--- config.mk ---
export PLATFORM = ihp-sg13g2
export DESIGN_NAME = branch_resolve_queue_flat
export DESIGN_NICKNAME = d
export VERILOG_FILES = /design/src/rtl/brq_pkg.sv /design/src/rtl/branch_resolve_queue_if.sv /design/src/rtl/brq_mispredict_chk.sv /design/src/rtl/branch_resolve_queue.sv /design/src/flat_wrapper.sv
export SDC_FILE = /design/constraint.sdc
export NUM_CORES = 2
export LEC_CHECK = 0
export BUFFER_PORTS_ARGS = -buffer_cell sg13g2_buf_1
export CAP_MARGIN = 15
export CORE_ASPECT_RATIO = 1.5
export CORE_MARGIN = 20
export CORE_UTILIZATION = 55
export CTS_CLUSTER_DIAMETER = 50
export DETAILED_ROUTE_END_ITERATION = 12
export PLACE_DENSITY = 0.79
export SYNTH_ARGS = -nofsm -noshare
export SYNTH_HDL_FRONTEND = slang
export SYNTH_SLANG_ARGS = --single-unit
--- constraint.sdc ---
create_clock -name clk -period 2.28 [get_ports clk]
set_input_delay 0.342 -clock clk [delete_from_list [all_inputs] [get_ports clk]]
set_output_delay 0.342 -clock clk [all_outputs]
set_load 0.1 [all_outputs]
--- src/rtl/brq_pkg.sv ---
// Shared types and constants for the branch resolve queue.
package brq_pkg;

  localparam int unsigned   DEPTH_DEF = 8;
  localparam int unsigned   TAG_W_DEF = 3;
  localparam logic [31:0]   PC_STEP   = 32'd4;

  typedef struct packed {
    logic        valid;
    logic        resolved;
    logic [31:0] pc;
    logic        pred_taken;
    logic [31:0] pred_target;
    logic        act_taken;
    logic [31:0] act_target;
  } brq_entry_t;

endpackage

--- src/rtl/branch_resolve_queue_if.sv ---
// Dispatch / execute / predictor-facing signal bundle for branch_resolve_queue.
interface branch_resolve_queue_if #(
  parameter int unsigned TAG_W = 3
);
  logic             alloc_valid;
  logic             alloc_ready;
  logic [31:0]      alloc_pc;
  logic             alloc_pred_taken;
  logic [31:0]      alloc_pred_target;
  logic [TAG_W-1:0] alloc_tag;
  logic             res_valid;
  logic [TAG_W-1:0] res_tag;
  logic             res_taken;
  logic [31:0]      res_target;
  logic             commit_en;
  logic             flush;
  logic             branch_commit;
  logic [31:0]      pc_head;
  logic             direct_resolved;
  logic [31:0]      pc_resolved;
  logic             direct_mispredict;
  logic             redirect_valid;
  logic [31:0]      redirect_pc;
  logic [TAG_W:0]   occupancy;

  modport master (
    output alloc_valid, alloc_pc, alloc_pred_taken, alloc_pred_target,
           res_valid, res_tag, res_taken, res_target, commit_en, flush,
    input  alloc_ready, alloc_tag, branch_commit, pc_head, direct_resolved,
           pc_resolved, direct_mispredict, redirect_valid, redirect_pc, occupancy
  );

  modport slave (
    input  alloc_valid, alloc_pc, alloc_pred_taken, alloc_pred_target,
           res_valid, res_tag, res_taken, res_target, commit_en, flush,
    output alloc_ready, alloc_tag, branch_commit, pc_head, direct_resolved,
           pc_resolved, direct_mispredict, redirect_valid, redirect_pc, occupancy
  );
endinterface

--- src/rtl/brq_mispredict_chk.sv ---
// Compares a branch prediction against its resolution; yields mispredict and next PC.
module brq_mispredict_chk
  import brq_pkg::*;
(
  input  logic [31:0] i_pc,
  input  logic        i_pred_taken,
  input  logic [31:0] i_pred_target,
  input  logic        i_act_taken,
  input  logic [31:0] i_act_target,
  output logic        o_mis,
  output logic [31:0] o_next_pc
);
  always_comb begin
    o_mis     = (i_pred_taken != i_act_taken) ||
                (i_act_taken && (i_pred_target != i_act_target));
    o_next_pc = i_act_taken ? i_act_target : (i_pc + PC_STEP);
  end
endmodule

--- src/rtl/branch_resolve_queue.sv ---
// In-order tracker of predicted branches: out-of-order resolve, in-order retire, squash on mispredict.
// Optional macro BRQ_RES_BYPASS_EN lets a same-cycle resolution of the head retire immediately.
module branch_resolve_queue
  import brq_pkg::*;
#(
  parameter int unsigned DEPTH = DEPTH_DEF,
  parameter int unsigned TAG_W = TAG_W_DEF
)(
  input  logic                  clk,
  input  logic                  rst,
  branch_resolve_queue_if.slave bus
);
  localparam logic [TAG_W:0] PTR_ONE = {{TAG_W{1'b0}}, 1'b1};

  brq_entry_t       r_ent [DEPTH];
  logic [TAG_W:0]   r_head, r_tail;

  logic [TAG_W-1:0] w_head_idx, w_tail_idx;
  logic             w_full, w_head_ok, w_mis, w_squash, w_alloc;
  logic             w_act_taken;
  logic [31:0]      w_act_target, w_next_pc;
  brq_entry_t       w_hd;

  assign w_head_idx = r_head[TAG_W-1:0];
  assign w_tail_idx = r_tail[TAG_W-1:0];
  assign w_full     = (r_head[TAG_W] != r_tail[TAG_W]) && (w_head_idx == w_tail_idx);
  assign w_hd       = r_ent[w_head_idx];

`ifdef BRQ_RES_BYPASS_EN
  logic w_byp;
  assign w_byp        = bus.res_valid && (bus.res_tag == w_head_idx) && w_hd.valid && bus.commit_en;
  assign w_act_taken  = w_byp ? bus.res_taken  : w_hd.act_taken;
  assign w_act_target = w_byp ? bus.res_target : w_hd.act_target;
  assign w_head_ok    = (w_hd.valid && w_hd.resolved && bus.commit_en) || w_byp;
`else
  assign w_act_taken  = w_hd.act_taken;
  assign w_act_target = w_hd.act_target;
  assign w_head_ok    = w_hd.valid && w_hd.resolved && bus.commit_en;
`endif

  brq_mispredict_chk u_chk (
    .i_pc          (w_hd.pc),
    .i_pred_taken  (w_hd.pred_taken),
    .i_pred_target (w_hd.pred_target),
    .i_act_taken   (w_act_taken),
    .i_act_target  (w_act_target),
    .o_mis         (w_mis),
    .o_next_pc     (w_next_pc)
  );

  assign w_squash        = w_head_ok && w_mis;
  assign bus.alloc_ready = !w_full && !w_squash && !bus.flush;
  assign bus.alloc_tag   = w_tail_idx;
  assign bus.occupancy   = r_tail - r_head;
  assign w_alloc         = bus.alloc_valid && bus.alloc_ready;

  always_ff @(posedge clk) begin
    if (rst) begin
      for (int unsigned i = 0; i < DEPTH; i++) begin
        r_ent[i[TAG_W-1:0]].valid    <= 1'b0;
        r_ent[i[TAG_W-1:0]].resolved <= 1'b0;
      end
      r_head                <= '0;
      r_tail                <= '0;
      bus.branch_commit     <= 1'b0;
      bus.pc_head           <= '0;
      bus.direct_resolved   <= 1'b0;
      bus.pc_resolved       <= '0;
      bus.direct_mispredict <= 1'b0;
      bus.redirect_valid    <= 1'b0;
      bus.redirect_pc       <= '0;
    end else begin
      bus.branch_commit  <= 1'b0;
      bus.redirect_valid <= 1'b0;
      if (bus.flush) begin
        for (int unsigned i = 0; i < DEPTH; i++) r_ent[i[TAG_W-1:0]].valid <= 1'b0;
        r_tail <= r_head;
      end else begin
        // Resolve first so that a retiring head's invalidation below takes precedence.
        if (!w_squash && bus.res_valid && r_ent[bus.res_tag].valid) begin
          r_ent[bus.res_tag].resolved   <= 1'b1;
          r_ent[bus.res_tag].act_taken  <= bus.res_taken;
          r_ent[bus.res_tag].act_target <= bus.res_target;
        end
        if (w_head_ok) begin
          bus.branch_commit     <= 1'b1;
          bus.pc_head           <= w_hd.pc;
          bus.direct_resolved   <= w_act_taken;
          bus.pc_resolved       <= w_next_pc;
          bus.direct_mispredict <= w_mis;
          r_ent[w_head_idx].valid <= 1'b0;
          r_head                  <= r_head + PTR_ONE;
        end
        if (w_squash) begin
          for (int unsigned i = 0; i < DEPTH; i++) r_ent[i[TAG_W-1:0]].valid <= 1'b0;
          r_tail             <= r_head + PTR_ONE;
          bus.redirect_valid <= 1'b1;
          bus.redirect_pc    <= w_next_pc;
        end else if (w_alloc) begin
          r_ent[w_tail_idx] <= '{valid: 1'b1, resolved: 1'b0, pc: bus.alloc_pc,
                                 pred_taken: bus.alloc_pred_taken,
                                 pred_target: bus.alloc_pred_target,
                                 act_taken: 1'b0, act_target: '0};
          r_tail <= r_tail + PTR_ONE;
        end
      end
    end
  end
endmodule

--- src/flat_wrapper.sv ---
// flat-port wrapper written by rule: the top's interface ports become plain ports
module branch_resolve_queue_flat import brq_pkg::*;
#(
  parameter int unsigned DEPTH = DEPTH_DEF,
  parameter int unsigned TAG_W = TAG_W_DEF
)
  (clk, rst, bus_alloc_valid, bus_alloc_pc, bus_alloc_pred_taken, bus_alloc_pred_target, bus_res_valid, bus_res_tag, bus_res_taken, bus_res_target, bus_commit_en, bus_flush, bus_alloc_ready, bus_alloc_tag, bus_branch_commit, bus_pc_head, bus_direct_resolved, bus_pc_resolved, bus_direct_mispredict, bus_redirect_valid, bus_redirect_pc, bus_occupancy);
  branch_resolve_queue_if #(.TAG_W(TAG_W)) bus_i ();
  input  logic clk;
  input  logic rst;
  input wire logic [$bits(bus_i.alloc_valid)-1:0] bus_alloc_valid;
  input wire logic [$bits(bus_i.alloc_pc)-1:0] bus_alloc_pc;
  input wire logic [$bits(bus_i.alloc_pred_taken)-1:0] bus_alloc_pred_taken;
  input wire logic [$bits(bus_i.alloc_pred_target)-1:0] bus_alloc_pred_target;
  input wire logic [$bits(bus_i.res_valid)-1:0] bus_res_valid;
  input wire logic [$bits(bus_i.res_tag)-1:0] bus_res_tag;
  input wire logic [$bits(bus_i.res_taken)-1:0] bus_res_taken;
  input wire logic [$bits(bus_i.res_target)-1:0] bus_res_target;
  input wire logic [$bits(bus_i.commit_en)-1:0] bus_commit_en;
  input wire logic [$bits(bus_i.flush)-1:0] bus_flush;
  output wire logic [$bits(bus_i.alloc_ready)-1:0] bus_alloc_ready;
  output wire logic [$bits(bus_i.alloc_tag)-1:0] bus_alloc_tag;
  output wire logic [$bits(bus_i.branch_commit)-1:0] bus_branch_commit;
  output wire logic [$bits(bus_i.pc_head)-1:0] bus_pc_head;
  output wire logic [$bits(bus_i.direct_resolved)-1:0] bus_direct_resolved;
  output wire logic [$bits(bus_i.pc_resolved)-1:0] bus_pc_resolved;
  output wire logic [$bits(bus_i.direct_mispredict)-1:0] bus_direct_mispredict;
  output wire logic [$bits(bus_i.redirect_valid)-1:0] bus_redirect_valid;
  output wire logic [$bits(bus_i.redirect_pc)-1:0] bus_redirect_pc;
  output wire logic [$bits(bus_i.occupancy)-1:0] bus_occupancy;
  assign bus_i.alloc_valid = bus_alloc_valid;
  assign bus_i.alloc_pc = bus_alloc_pc;
  assign bus_i.alloc_pred_taken = bus_alloc_pred_taken;
  assign bus_i.alloc_pred_target = bus_alloc_pred_target;
  assign bus_i.res_valid = bus_res_valid;
  assign bus_i.res_tag = bus_res_tag;
  assign bus_i.res_taken = bus_res_taken;
  assign bus_i.res_target = bus_res_target;
  assign bus_i.commit_en = bus_commit_en;
  assign bus_i.flush = bus_flush;
  assign bus_alloc_ready = bus_i.alloc_ready;
  assign bus_alloc_tag = bus_i.alloc_tag;
  assign bus_branch_commit = bus_i.branch_commit;
  assign bus_pc_head = bus_i.pc_head;
  assign bus_direct_resolved = bus_i.direct_resolved;
  assign bus_pc_resolved = bus_i.pc_resolved;
  assign bus_direct_mispredict = bus_i.direct_mispredict;
  assign bus_redirect_valid = bus_i.redirect_valid;
  assign bus_redirect_pc = bus_i.redirect_pc;
  assign bus_occupancy = bus_i.occupancy;
  branch_resolve_queue #(.DEPTH(DEPTH), .TAG_W(TAG_W)) u_core (.clk(clk), .rst(rst), .bus(bus_i));
endmodule
--- ihp-sg13g2_excerpts/config.mk ---
# Some lines of ihp-sg13g2/config.mk
# A value set with ?= is a default, which the design's own settings replace.
export DONT_USE_CELLS += \
sg13g2_lgcp_1 \
sg13g2_sighold \
sg13g2_slgcp_1 \
sg13g2_dfrbp_2
export IO_PLACER_V ?= Metal2
export IO_PLACER_H ?= Metal3
export MIN_ROUTING_LAYER    ?= Metal2
export MAX_ROUTING_LAYER    ?= Metal5
--- ihp-sg13g2_excerpts/tech.lef ---
# Some lines of ihp-sg13g2/lef/sg13g2_tech.lef
LAYER Metal2
  TYPE ROUTING ;
  DIRECTION VERTICAL ;
  PITCH 0.48 ;
  WIDTH 0.20 ;
END Metal2
LAYER Metal3
  TYPE ROUTING ;
  DIRECTION HORIZONTAL ;
  PITCH 0.42 ;
  WIDTH 0.20 ;
END Metal3
LAYER Metal4
  TYPE ROUTING ;
  DIRECTION VERTICAL ;
  PITCH 0.48 ;
  WIDTH 0.20 ;
END Metal4
LAYER Metal5
  TYPE ROUTING ;
  DIRECTION HORIZONTAL ;
  PITCH 0.42 ;
  WIDTH 0.20 ;
END Metal5
# Some lines of ihp-sg13g2/lef/sg13g2_stdcell.lef
SITE CoreSite
  CLASS CORE ;
  SIZE 0.48 BY 3.78 ;
END CoreSite
--- ihp-sg13g2_excerpts/setRC.tcl ---
# Some lines of ihp-sg13g2/setRC.tcl
# kohm/um and pF/um, for estimates until the routed wires are extracted.
set_layer_rc -layer Metal2 -resistance 2.53519E-03 -capacitance 1.69121E-04
set_layer_rc -layer Metal3 -resistance 1.54329E-03 -capacitance 1.82832E-04
set_layer_rc -layer Metal4 -resistance 6.31424E-04 -capacitance 1.66454E-04
set_layer_rc -layer Metal5 -resistance 6.84051E-04 -capacitance 8.57431E-05
set_wire_rc -signal -resistance 2.07259E-03 -capacitance 1.73072E-04
set_wire_rc -clock -resistance 2.48603E-03 -capacitance 1.44812E-04
--- ihp-sg13g2_excerpts/cells.lib ---
/* Parts of the Liberty data used for synthesis and timing (excerpt, values as in the source).
   Cells: for some kinds of gate, the type with the most total area after synthesis. It also covers
   part of the worst setup path after synthesis. Delay tables are given for some arcs of that path,
   cut to the rows and columns near its slews and loads. Where several tables fit an arc's edges,
   the slowest sets its delay; tables that set no delay on this path are left out. The other tables
   are samples, cut to their first index points. Other cells, attributes and tables are omitted. */
/* ihp-sg13g2/lib/sg13g2_stdcell_typ_1p20V_25C.lib */
library (sg13g2_stdcell_typ_1p20V_25C) {
  delay_model : table_lookup;
  capacitive_load_unit (1,pf);
  leakage_power_unit : "1pW";
  time_unit : "1ns";
  voltage_unit : "1V";
  nom_temperature : 25;
  nom_voltage : 1.2;
  operating_conditions (sg13g2_stdcell_typ_1p20V_25C) {
    process : 1;
    temperature : 25;
    voltage : 1.2;
  }
  power_lut_template (POWER_7x7ds1) {
    variable_1 : input_transition_time;
    variable_2 : total_output_net_capacitance;
  }
  lu_table_template (TIMING_DELAY_7x7ds1) {
    variable_1 : input_net_transition;
    variable_2 : total_output_net_capacitance;
  }
  power_lut_template (passive_POWER_7x1ds1) {
    variable_1 : input_transition_time;
  }
  cell (sg13g2_a21oi_1) {
    area : 9.072;
    cell_leakage_power : 114.477;
    pin (Y) {
      direction : "output";
      function : "!((A1*A2)+B1)";
      max_capacitance : 0.3;
    }
    pin (A1) {
      direction : "input";
      capacitance : 0.00301392;
      rise_capacitance : 0.00298592;
      fall_capacitance : 0.00304192;
    }
    pin (A2) {
      direction : "input";
      capacitance : 0.00304949;
      rise_capacitance : 0.00309582;
      fall_capacitance : 0.00300316;
    }
    pin (B1) {
      direction : "input";
      capacitance : 0.00287829;
      rise_capacitance : 0.0029488;
      fall_capacitance : 0.00280779;
    }
  }
  cell (sg13g2_buf_1) {
    area : 7.2576;
    pin (X) {
      direction : "output";
      function : "A";
      max_capacitance : 0.3;
      timing () {
        related_pin : "A";
        timing_sense : positive_unate;
        timing_type : combinational;
        cell_rise (TIMING_DELAY_7x7ds1) {
          index_1 ("0.0186, 0.0966");
          index_2 ("0.001, 0.0234");
          values ( \
            "0.0497009, 0.115315", \
            "0.0829743, 0.149228" \
          );
        }
      }
    }
    pin (A) {
      direction : "input";
      capacitance : 0.00226339;
      rise_capacitance : 0.00229273;
      fall_capacitance : 0.00223405;
    }
  }
  cell (sg13g2_dfrbpq_1) {
    area : 48.9888;
    cell_leakage_power : 510.516;
    pin (Q) {
      direction : "output";
      function : "IQ";
      max_capacitance : 0.3;
      timing () {
        related_pin : "CLK";
        timing_sense : non_unate;
        timing_type : rising_edge;
        cell_rise (TIMING_DELAY_7x7ds1) {
          index_1 ("0.0186, 0.0966");
          index_2 ("0.001, 0.0234");
          values ( \
            "0.156312, 0.221556", \
            "0.193883, 0.259702" \
          );
        }
      }
    }
    pin (CLK) {
      direction : "input";
      capacitance : 0.00276968;
      rise_capacitance : 0.00296935;
      fall_capacitance : 0.00253673;
      internal_power () {
        rise_power (passive_POWER_7x1ds1) {
          index_1 ("0.0186, 0.0966");
          values ( \
            "0.0110468, 0.0106605" \
          );
        }
      }
    }
    pin (D) {
      direction : "input";
      capacitance : 0.00141962;
      rise_capacitance : 0.00140953;
      fall_capacitance : 0.00142972;
    }
    pin (RESET_B) {
      direction : "input";
      capacitance : 0.00508666;
      rise_capacitance : 0.00509659;
      fall_capacitance : 0.00507838;
    }
    ff (IQ,IQN) {
      clear : "RESET_B'";
      clocked_on : "CLK";
      next_state : "D";
    }
  }
  cell (sg13g2_mux2_1) {
    area : 18.144;
    cell_leakage_power : 246.339;
    pin (X) {
      direction : "output";
      function : "(!S*A0)+(S*A1)";
      max_capacitance : 0.3;
      timing () {
        related_pin : "S";
        timing_sense : negative_unate;
        timing_type : combinational;
        when : "(A0 * !A1)";
        cell_fall (TIMING_DELAY_7x7ds1) {
          index_1 ("0.0966, 0.174");
          index_2 ("0.001, 0.0234");
          values ( \
            "0.171992, 0.237997", \
            "0.193266, 0.259153" \
          );
        }
      }
      internal_power () {
        related_pin : "S";
        rise_power (POWER_7x7ds1) {
          index_1 ("0.0186, 0.0966");
          index_2 ("0.001, 0.0234");
          values ( \
            "0.00907677, 0.00945737", \
            "0.00898543, 0.00934673" \
          );
        }
      }
    }
    pin (A0) {
      direction : "input";
      capacitance : 0.00278055;
      rise_capacitance : 0.00282301;
      fall_capacitance : 0.00273808;
    }
    pin (A1) {
      direction : "input";
      capacitance : 0.00288461;
      rise_capacitance : 0.0029269;
      fall_capacitance : 0.00284232;
    }
    pin (S) {
      direction : "input";
      capacitance : 0.00505031;
      rise_capacitance : 0.00509659;
      fall_capacitance : 0.00500403;
    }
  }
  cell (sg13g2_nor3_1) {
    area : 9.072;
    pin (Y) {
      direction : "output";
      function : "!(A+B+C)";
      max_capacitance : 0.3;
      timing () {
        related_pin : "B";
        timing_sense : negative_unate;
        timing_type : combinational;
        cell_rise (TIMING_DELAY_7x7ds1) {
          index_1 ("0.0186, 0.0966");
          index_2 ("0.0648, 0.108, 0.18");
          values ( \
            "0.632144, 1.00944, 1.63824", \
            "0.66196, 1.03993, 1.66866" \
          );
        }
      }
    }
    pin (A) {
      direction : "input";
      capacitance : 0.00301098;
      rise_capacitance : 0.00297013;
      fall_capacitance : 0.00305182;
    }
    pin (B) {
      direction : "input";
      capacitance : 0.00302226;
      rise_capacitance : 0.00301265;
      fall_capacitance : 0.00303188;
    }
    pin (C) {
      direction : "input";
      capacitance : 0.00289876;
      rise_capacitance : 0.00297618;
      fall_capacitance : 0.00282134;
    }
  }
  cell (sg13g2_xor2_1) {
    area : 14.5152;
    pin (X) {
      direction : "output";
      function : "(A^B)";
      max_capacitance : 0.3;
      timing () {
        related_pin : "B";
        timing_sense : positive_unate;
        timing_type : combinational;
        when : "!A";
        cell_fall (TIMING_DELAY_7x7ds1) {
          index_1 ("0.0186, 0.0966");
          index_2 ("0.001, 0.0234, 0.039");
          values ( \
            "0.0809645, 0.141876, 0.177067", \
            "0.112178, 0.174534, 0.210026" \
          );
        }
      }
    }
    pin (A) {
      direction : "input";
      capacitance : 0.00574527;
      rise_capacitance : 0.00581365;
      fall_capacitance : 0.00567688;
    }
    pin (B) {
      direction : "input";
      capacitance : 0.00513561;
      rise_capacitance : 0.00521677;
      fall_capacitance : 0.00505445;
    }
  }
}
# Yosys cells after proc, flatten, opt, wreduce, memory -nomap -nowiden
# Memory sizes are Yosys's and may differ from the RTL's. A register that Yosys moved wholly into a read port is not among the register bits.
# Index checks and enable logic that the tools add are counted.
[word_totals]
ramBits = 800
wordCells = 164
output_inout_bits = 108
memories = 1
regBits = 108
inputBits = 107
[mem_list]
columns = ["memory", "depth", "width", "read_ports", "rd_ports_with_merged_regs", "write_ports", "line_no", "text"]
rows = [
  ["u_core.r_ent", 8, 100, 2, 1, 8, "branch_resolve_queue.sv:15", "brq_entry_t r_ent [DEPTH];"],
]
[op_classes]
n_eq_ne = 12
n_mux = 53
n_reduce_logical = 20
n_addsub = 4
bitwise_logic = 65
[ops]
columns = ["operator", "n"]
rows = [
  ["$mux W100", 3],
  ["$reduce_or A100 Y1", 3],
  ["$mux W1", 38],
  ["$add A32 B3 Y32 const B", 1],
  ["$mux W32", 1],
  ["$ne A32 B32 Y1", 1],
  ["$eq A3 B3 Y1 const B", 8],
  ["$and A1 B1 Y1", 23],
  ["$mux W3", 7],
  ["$not A1 Y1", 17],
  ["$mux W4", 4],
  ["$or A1 B1 Y1", 16],
  ["$logic_and A1 B1 Y1", 10],
  ["$add A4 B1 Y4 const B", 2],
  ["$and A1 B1 Y1 const B", 8],
  ["$reduce_and A2 Y1", 2],
  ["$sub A4 B4 Y4", 1],
  ["$eq A3 B3 Y1", 1],
  ["$logic_not A1 Y1", 3],
  ["$reduce_bool A3 Y1", 1],
  ["$ne A1 B1 Y1", 2],
  ["$and A1 B1 Y1 const A", 1],
  ["$logic_or A1 B1 Y1", 1],
]

# Longest topological paths before layout
[logic_depth]
word_depth = 20
ltp_mapped = 17
depth_no_buf = 8

# Cells and area by module
# Synthesis repeated with hierarchy kept, for this count alone.
[hier_totals]
hier_cells = 3934
hier_area_um2 = 85855.1
[modules_own_cells]
columns = ["module", "cells_each", "n_inst", "area_per_inst_um2", "seq_area_each_um2"]
rows = [
  ["branch_resolve_queue", 3743, 1, 83799.4, 44628.8],
  ["brq_mispredict_chk", 191, 1, 2055.7, 0.0],
]

# Worst setup path after synthesis
# OpenSTA, ideal clock, no wires.
[synth_path]
path_type = "reg2out"
startpoint = "register (tool-made name)"
endpoint = "output bus_alloc_ready"
required_time_ns = 1.938
path_buffers = 7
stages_incl_launch_ff = 15
setup_slack_ns = -0.760
t_arrival_ns = 2.698
cell_sequence = "dfrbpq_1 -> buf_8 -> buf_4 -> mux2_1 -> xor2_1 -> mux4_1 -> nor4_1 -> and4_1 -> buf_1 -> a21oi_2 -> buf_4 -> buf_4 -> buf_4 -> buf_4 -> nor3_1"
[synth_lines]
columns = ["item", "line_no", "text"]
rows = [
  ["to (decl)", "flat_wrapper.sv:21", "output wire logic [$bits(bus_i.alloc_ready)-1:0] bus_alloc_ready;"],
]

# The excerpt's cells in the synthesized netlist
[synth_cells_by_type]
columns = ["cell", "n", "total_area_um2"]
rows = [
  ["dfrbpq_1", 911, 44628.8],
  ["mux2_1", 621, 11267.4],
  ["a21oi_1", 319, 2894.0],
  ["buf_1", 255, 1850.7],
  ["nor3_1", 88, 798.3],
  ["xor2_1", 33, 479.0],
  ["types not in the excerpt (31)", 1525, 21549.2],
  ["all cells", 3752, 83467.4],
]

# Worst setup path after synthesis, arc by arc
# OpenSTA, ideal clock, no wires.
[synth_path_start]
path_type = "reg2out"
launch_clk_at_ns = 0.0000
[synth_arcs]
columns = ["cell", "pins", "edge_in_out", "in_slew_ns", "fanout", "load_pF", "arc_delay_ns", "out_arrival_ns"]
rows = [
  ["dfrbpq_1", "CLK -> Q", "rise -> rise", 0.0000, 1, 0.0087, 0.1698, 0.1698],
  ["buf_8", "A -> X", "rise -> rise", 0.0467, 7, 0.0647, 0.0946, 0.2644],
  ["buf_4", "A -> X", "rise -> rise", 0.0462, 10, 0.0888, 0.1577, 0.4221],
  ["mux2_1", "S -> X", "rise -> fall", 0.1027, 2, 0.0079, 0.1939, 0.6160],
  ["xor2_1", "B -> X", "fall -> fall", 0.0490, 1, 0.0028, 0.0981, 0.7140],
  ["mux4_1", "A3 -> X", "fall -> fall", 0.0436, 2, 0.0061, 0.1998, 0.9138],
  ["nor4_1", "A -> Y", "fall -> rise", 0.0483, 1, 0.0025, 0.1438, 1.0576],
  ["and4_1", "C -> X", "rise -> rise", 0.1094, 1, 0.0023, 0.1724, 1.2300],
  ["buf_1", "A -> X", "rise -> rise", 0.0382, 4, 0.0141, 0.0965, 1.3265],
  ["a21oi_2", "A1 -> Y", "rise -> fall", 0.0672, 1, 0.0036, 0.0592, 1.3858],
  ["buf_4", "A -> X", "fall -> fall", 0.0509, 9, 0.0365, 0.1027, 1.4884],
  ["buf_4", "A -> X", "fall -> fall", 0.0430, 7, 0.0183, 0.0862, 1.5747],
  ["buf_4", "A -> X", "fall -> fall", 0.0298, 7, 0.0248, 0.0844, 1.6590],
  ["buf_4", "A -> X", "fall -> fall", 0.0340, 10, 0.0320, 0.0914, 1.7504],
  ["nor3_1", "B -> Y", "fall -> rise", 0.0393, 1, 0.1000, 0.9476, 2.6980],
]
[synth_capture]
t_arrival_ns = 2.6980
required_time_ns = 1.9380
setup_slack_ns = -0.7600

==> reports/metrics.cfg <==
[outcome]
status=complete, but fails checks
failed_checks=max-fanout violations, negative setup slack

[floorplan]
core-area_mm2=0.150
io_pins=215
tap_cells=0
die_y_um=517
num_rows=125
fp.dieW_um=358
die_area_mm2=0.185
initial_core_util_pct=55.6

[placed_design]
dp_slack_ns=-0.670
hpwl_um=152000
numPortBuffers=214
routabilityCongestion=0.528

[timing]
fin_crit_sh_pct=140
holdWs_ns=0.213
setup_slack_ns=-0.916
rsz0062_at_grt=true
relSlewSlack_pct=80.0
worst_pin_slew_ns=0.501
fmax_mhz=313
clock_skew_ns=0.0187
setup_violations=907
slew_violations=0
drv_fanout=1
finalHoldViolCount=0
min_period_ns=3.20

[logic_synthesis]
yosysUniqueCellTypes=37
synth-seq-cells=911
syn_inst=3752
syn_area_per_cell_um2=22.2
netlist_area_mm2=0.0835
synth_warnings=1
ys_seq_area_share_pct=53.5

[final_layout]
nets=5613
area_delta_synth_final_pct=32.0
fillers=5133
n_antenna_cell=0
drive_above_1_share_pct=13.5
multi_input_area_mm2=0.0333
regArea_mm2=0.0446

[critical_path]
crit_top_cell=buf_1
arrival_ns=3.48
critPathMaxFanout=8
cpPeakStageDelay_ns=0.28
startpoint_type=register
critPathSlowestCell=nor4_2
cp-end-kind=register
cp_data_required_time_ns=2.56
crit_type=register to register
reg2reg_depth=27

[routing]
postRouteAntennaNets=0
via_per_inst=7.18
wl_metal4_um=35800
dr.pass1.iters=5
wire_per_inst_um=43.6
wl_metal3_um=88900
wirelength_metal2_um=116000
via_count=39700
drt-initial-drc-count=4148
remaining_drc_errors=0
drt_wl_total_um=241000

[grt]
overflow=0
grt_antenna_before_repair=5
grtUsageTotal_pct=14.4
grt_pass1_vias=35800
grt_pass1_wl_um=301000
grt_max_degree=17

[power]
total_power_mw=43.6
irDropWorstVdd_v=0.0102
p_leak_nw=3660
powerDensity_mw_per_mm2=396

[hold_path]
hold_path_class=primary input to register
min_path_cells=3

[flow_run]
maxCapViolCount=0

[clock_tree]
cts_root_buf=buf_16
clock-sinks=911
htree_levels=5
cts_made_buffers=169
worstSkewPairLatency_ns=0.41
clock_path_buffers=4
cts_tree=built
cts_hold_buffers=0
clk_pin_slew_worst_paths_ns=0.03

==> power breakdown <==
group	total (mW)	internal [mW]	switching, mW
logic	3.04	1.45	1.59
clock network	17.1	11.6	5.54
registers	23.4	23.0	0.432
total	43.6	36.0	7.56
==> critical path, delay by kind of cell, from the launching register on <==
family	cells	cell delay [ns]
mux	2	0.31
xor+xnor	1	0.13
buf+inv	20	1.70
simple gates	2	0.53
flops	1	0.22
compound gates	2	0.17
==> sequential cells by signal, indices dropped and copies added (netlist names), 4 cells and up, named ones only <==
name / cells
u_core.r_head: 4
u_core.bus.pc_head: 32
u_core.r_ent: 800
u_core.bus.pc_resolved: 32
u_core.bus.redirect_pc: 32
u_core.r_tail: 4
==> timing repair <==
| action | CTS | global route |
|---|---|---|
| resized for setup | 134 | 366 |
| hold endpoints to repair | 0 | 0 |
| gates cloned | 0 | 0 |
| pin swaps | 23 | 91 |
| setup buffers | 79 | 97 |
| setup endpoints to repair | 888 | 911 |
==> worst paths after layout <==
check	start	endpoint	slack [ns]
min reg2reg	u_core.r_ent[2][5]$_SDFFE_PP0P_	u_core.r_ent[2][5]$_SDFFE_PP0P_	0.31
max	register	u_core.bus.redirect_pc[27]$_SDFFE_PP0P_	-0.92
max reg2reg	register	u_core.bus.redirect_pc[27]$_SDFFE_PP0P_	-0.92
min	bus_res_target[1]	u_core.r_ent[3][1]$_SDFFE_PP0P_	0.21
==> cell usage after synthesis <==
master,number,area [µm²]
tiehi,1,7.26
and4_1,19,276
a21oi_2,1,14.5
nand3b_1,2,25.4
and3_2,2,25.4
nor2_1,168,1220
or4_1,2,29.0
buf_1,255,1850
nor4_2,5,109
a221oi_1,9,131
nand2_2,1,10.9
nor4_1,22,240
and2_1,25,227
nor3_2,1,16.3
o21ai_1,300,2720
or3_1,1,12.7
buf_4,84,1220
nand2_1,61,443
nor2b_1,23,209
nand2b_1,23,209
nand3_1,298,2700
nand4_1,25,272
buf_8,76,1790
buf_2,70,635
or2_1,5,45.4
nor3_1,88,798
and3_1,13,165
mux2_1,621,11300
xor2_1,33,479
inv_1,13,70.8
mux4_1,193,7350
buf_16,8,363
dfrbpq_1,911,44600
a21o_1,14,178
xnor2_1,48,697
a21oi_1,319,2890
a22oi_1,12,130
==> stage by stage <==
step	area [µm²]	util (%)	cells	TNS, ns
2_1_floorplan	90300	-	4662	-0.221
3_3_place_gp	95600	63.7	5193	-336.26
3_5_place_dp	95600	63.7	5195	-361.81
4_1_cts	106000	70.3	5462	-392.19
5_1_grt	110000	73.4	5538	-624.47
6_report	110000	73.4	5538	-510.64
==> cells by family (layout without fill, tap and decap cells) <==
kind of cell / count (synthesis) / in the layout / synth area share (%)
other: 1 / 911 / 0.00870
AOI/OAI and AO/OA: 655 / 655 / 7.27
buffers and inverters: 506 / 1382 / 7.11
muxes: 814 / 814 / 22.3
DFF: 911 / 911 / 53.5
xor gates and xnor gates: 81 / 81 / 1.41
and+or+nand+nor: 784 / 784 / 8.43
==> layer usage <==
metal / up-vias / share of wire, % / track usage (%)
Metal1: 17100 / - / -
Metal2: 19200 / 48 / 37.1
Metal3: 3349 / 37 / 19.5
Metal4: 107 / 15 / 2.88
Metal5: - / 0.25 / 0.0481
==> cells in the final DEF, fill, tap and decap left out, types with 85 or more instances in the layout <==
master,netlist,layout
buf_8,76,173
nand3_1,298,298
a21oi_1,319,274
tiehi,1,911
nor3_1,88,85
buf_1,255,686
mux4_1,193,193
mux2_1,621,615
dfrbpq_1,911,909
nor2_1,168,166
o21ai_1,300,300
buf_16,8,323
buf_2,70,121
==> final cells by class <==
type	count	area share, %
tie	911	6.00
clock inverter	20	0.110
multi-input combinational	2334	30.2
timing repair buffer	1166	15.7
inverter	13	0.0642
clock buffer	183	7.46
sequential	911	40.5
No activity file was read; power rests on OpenSTA's default activity.
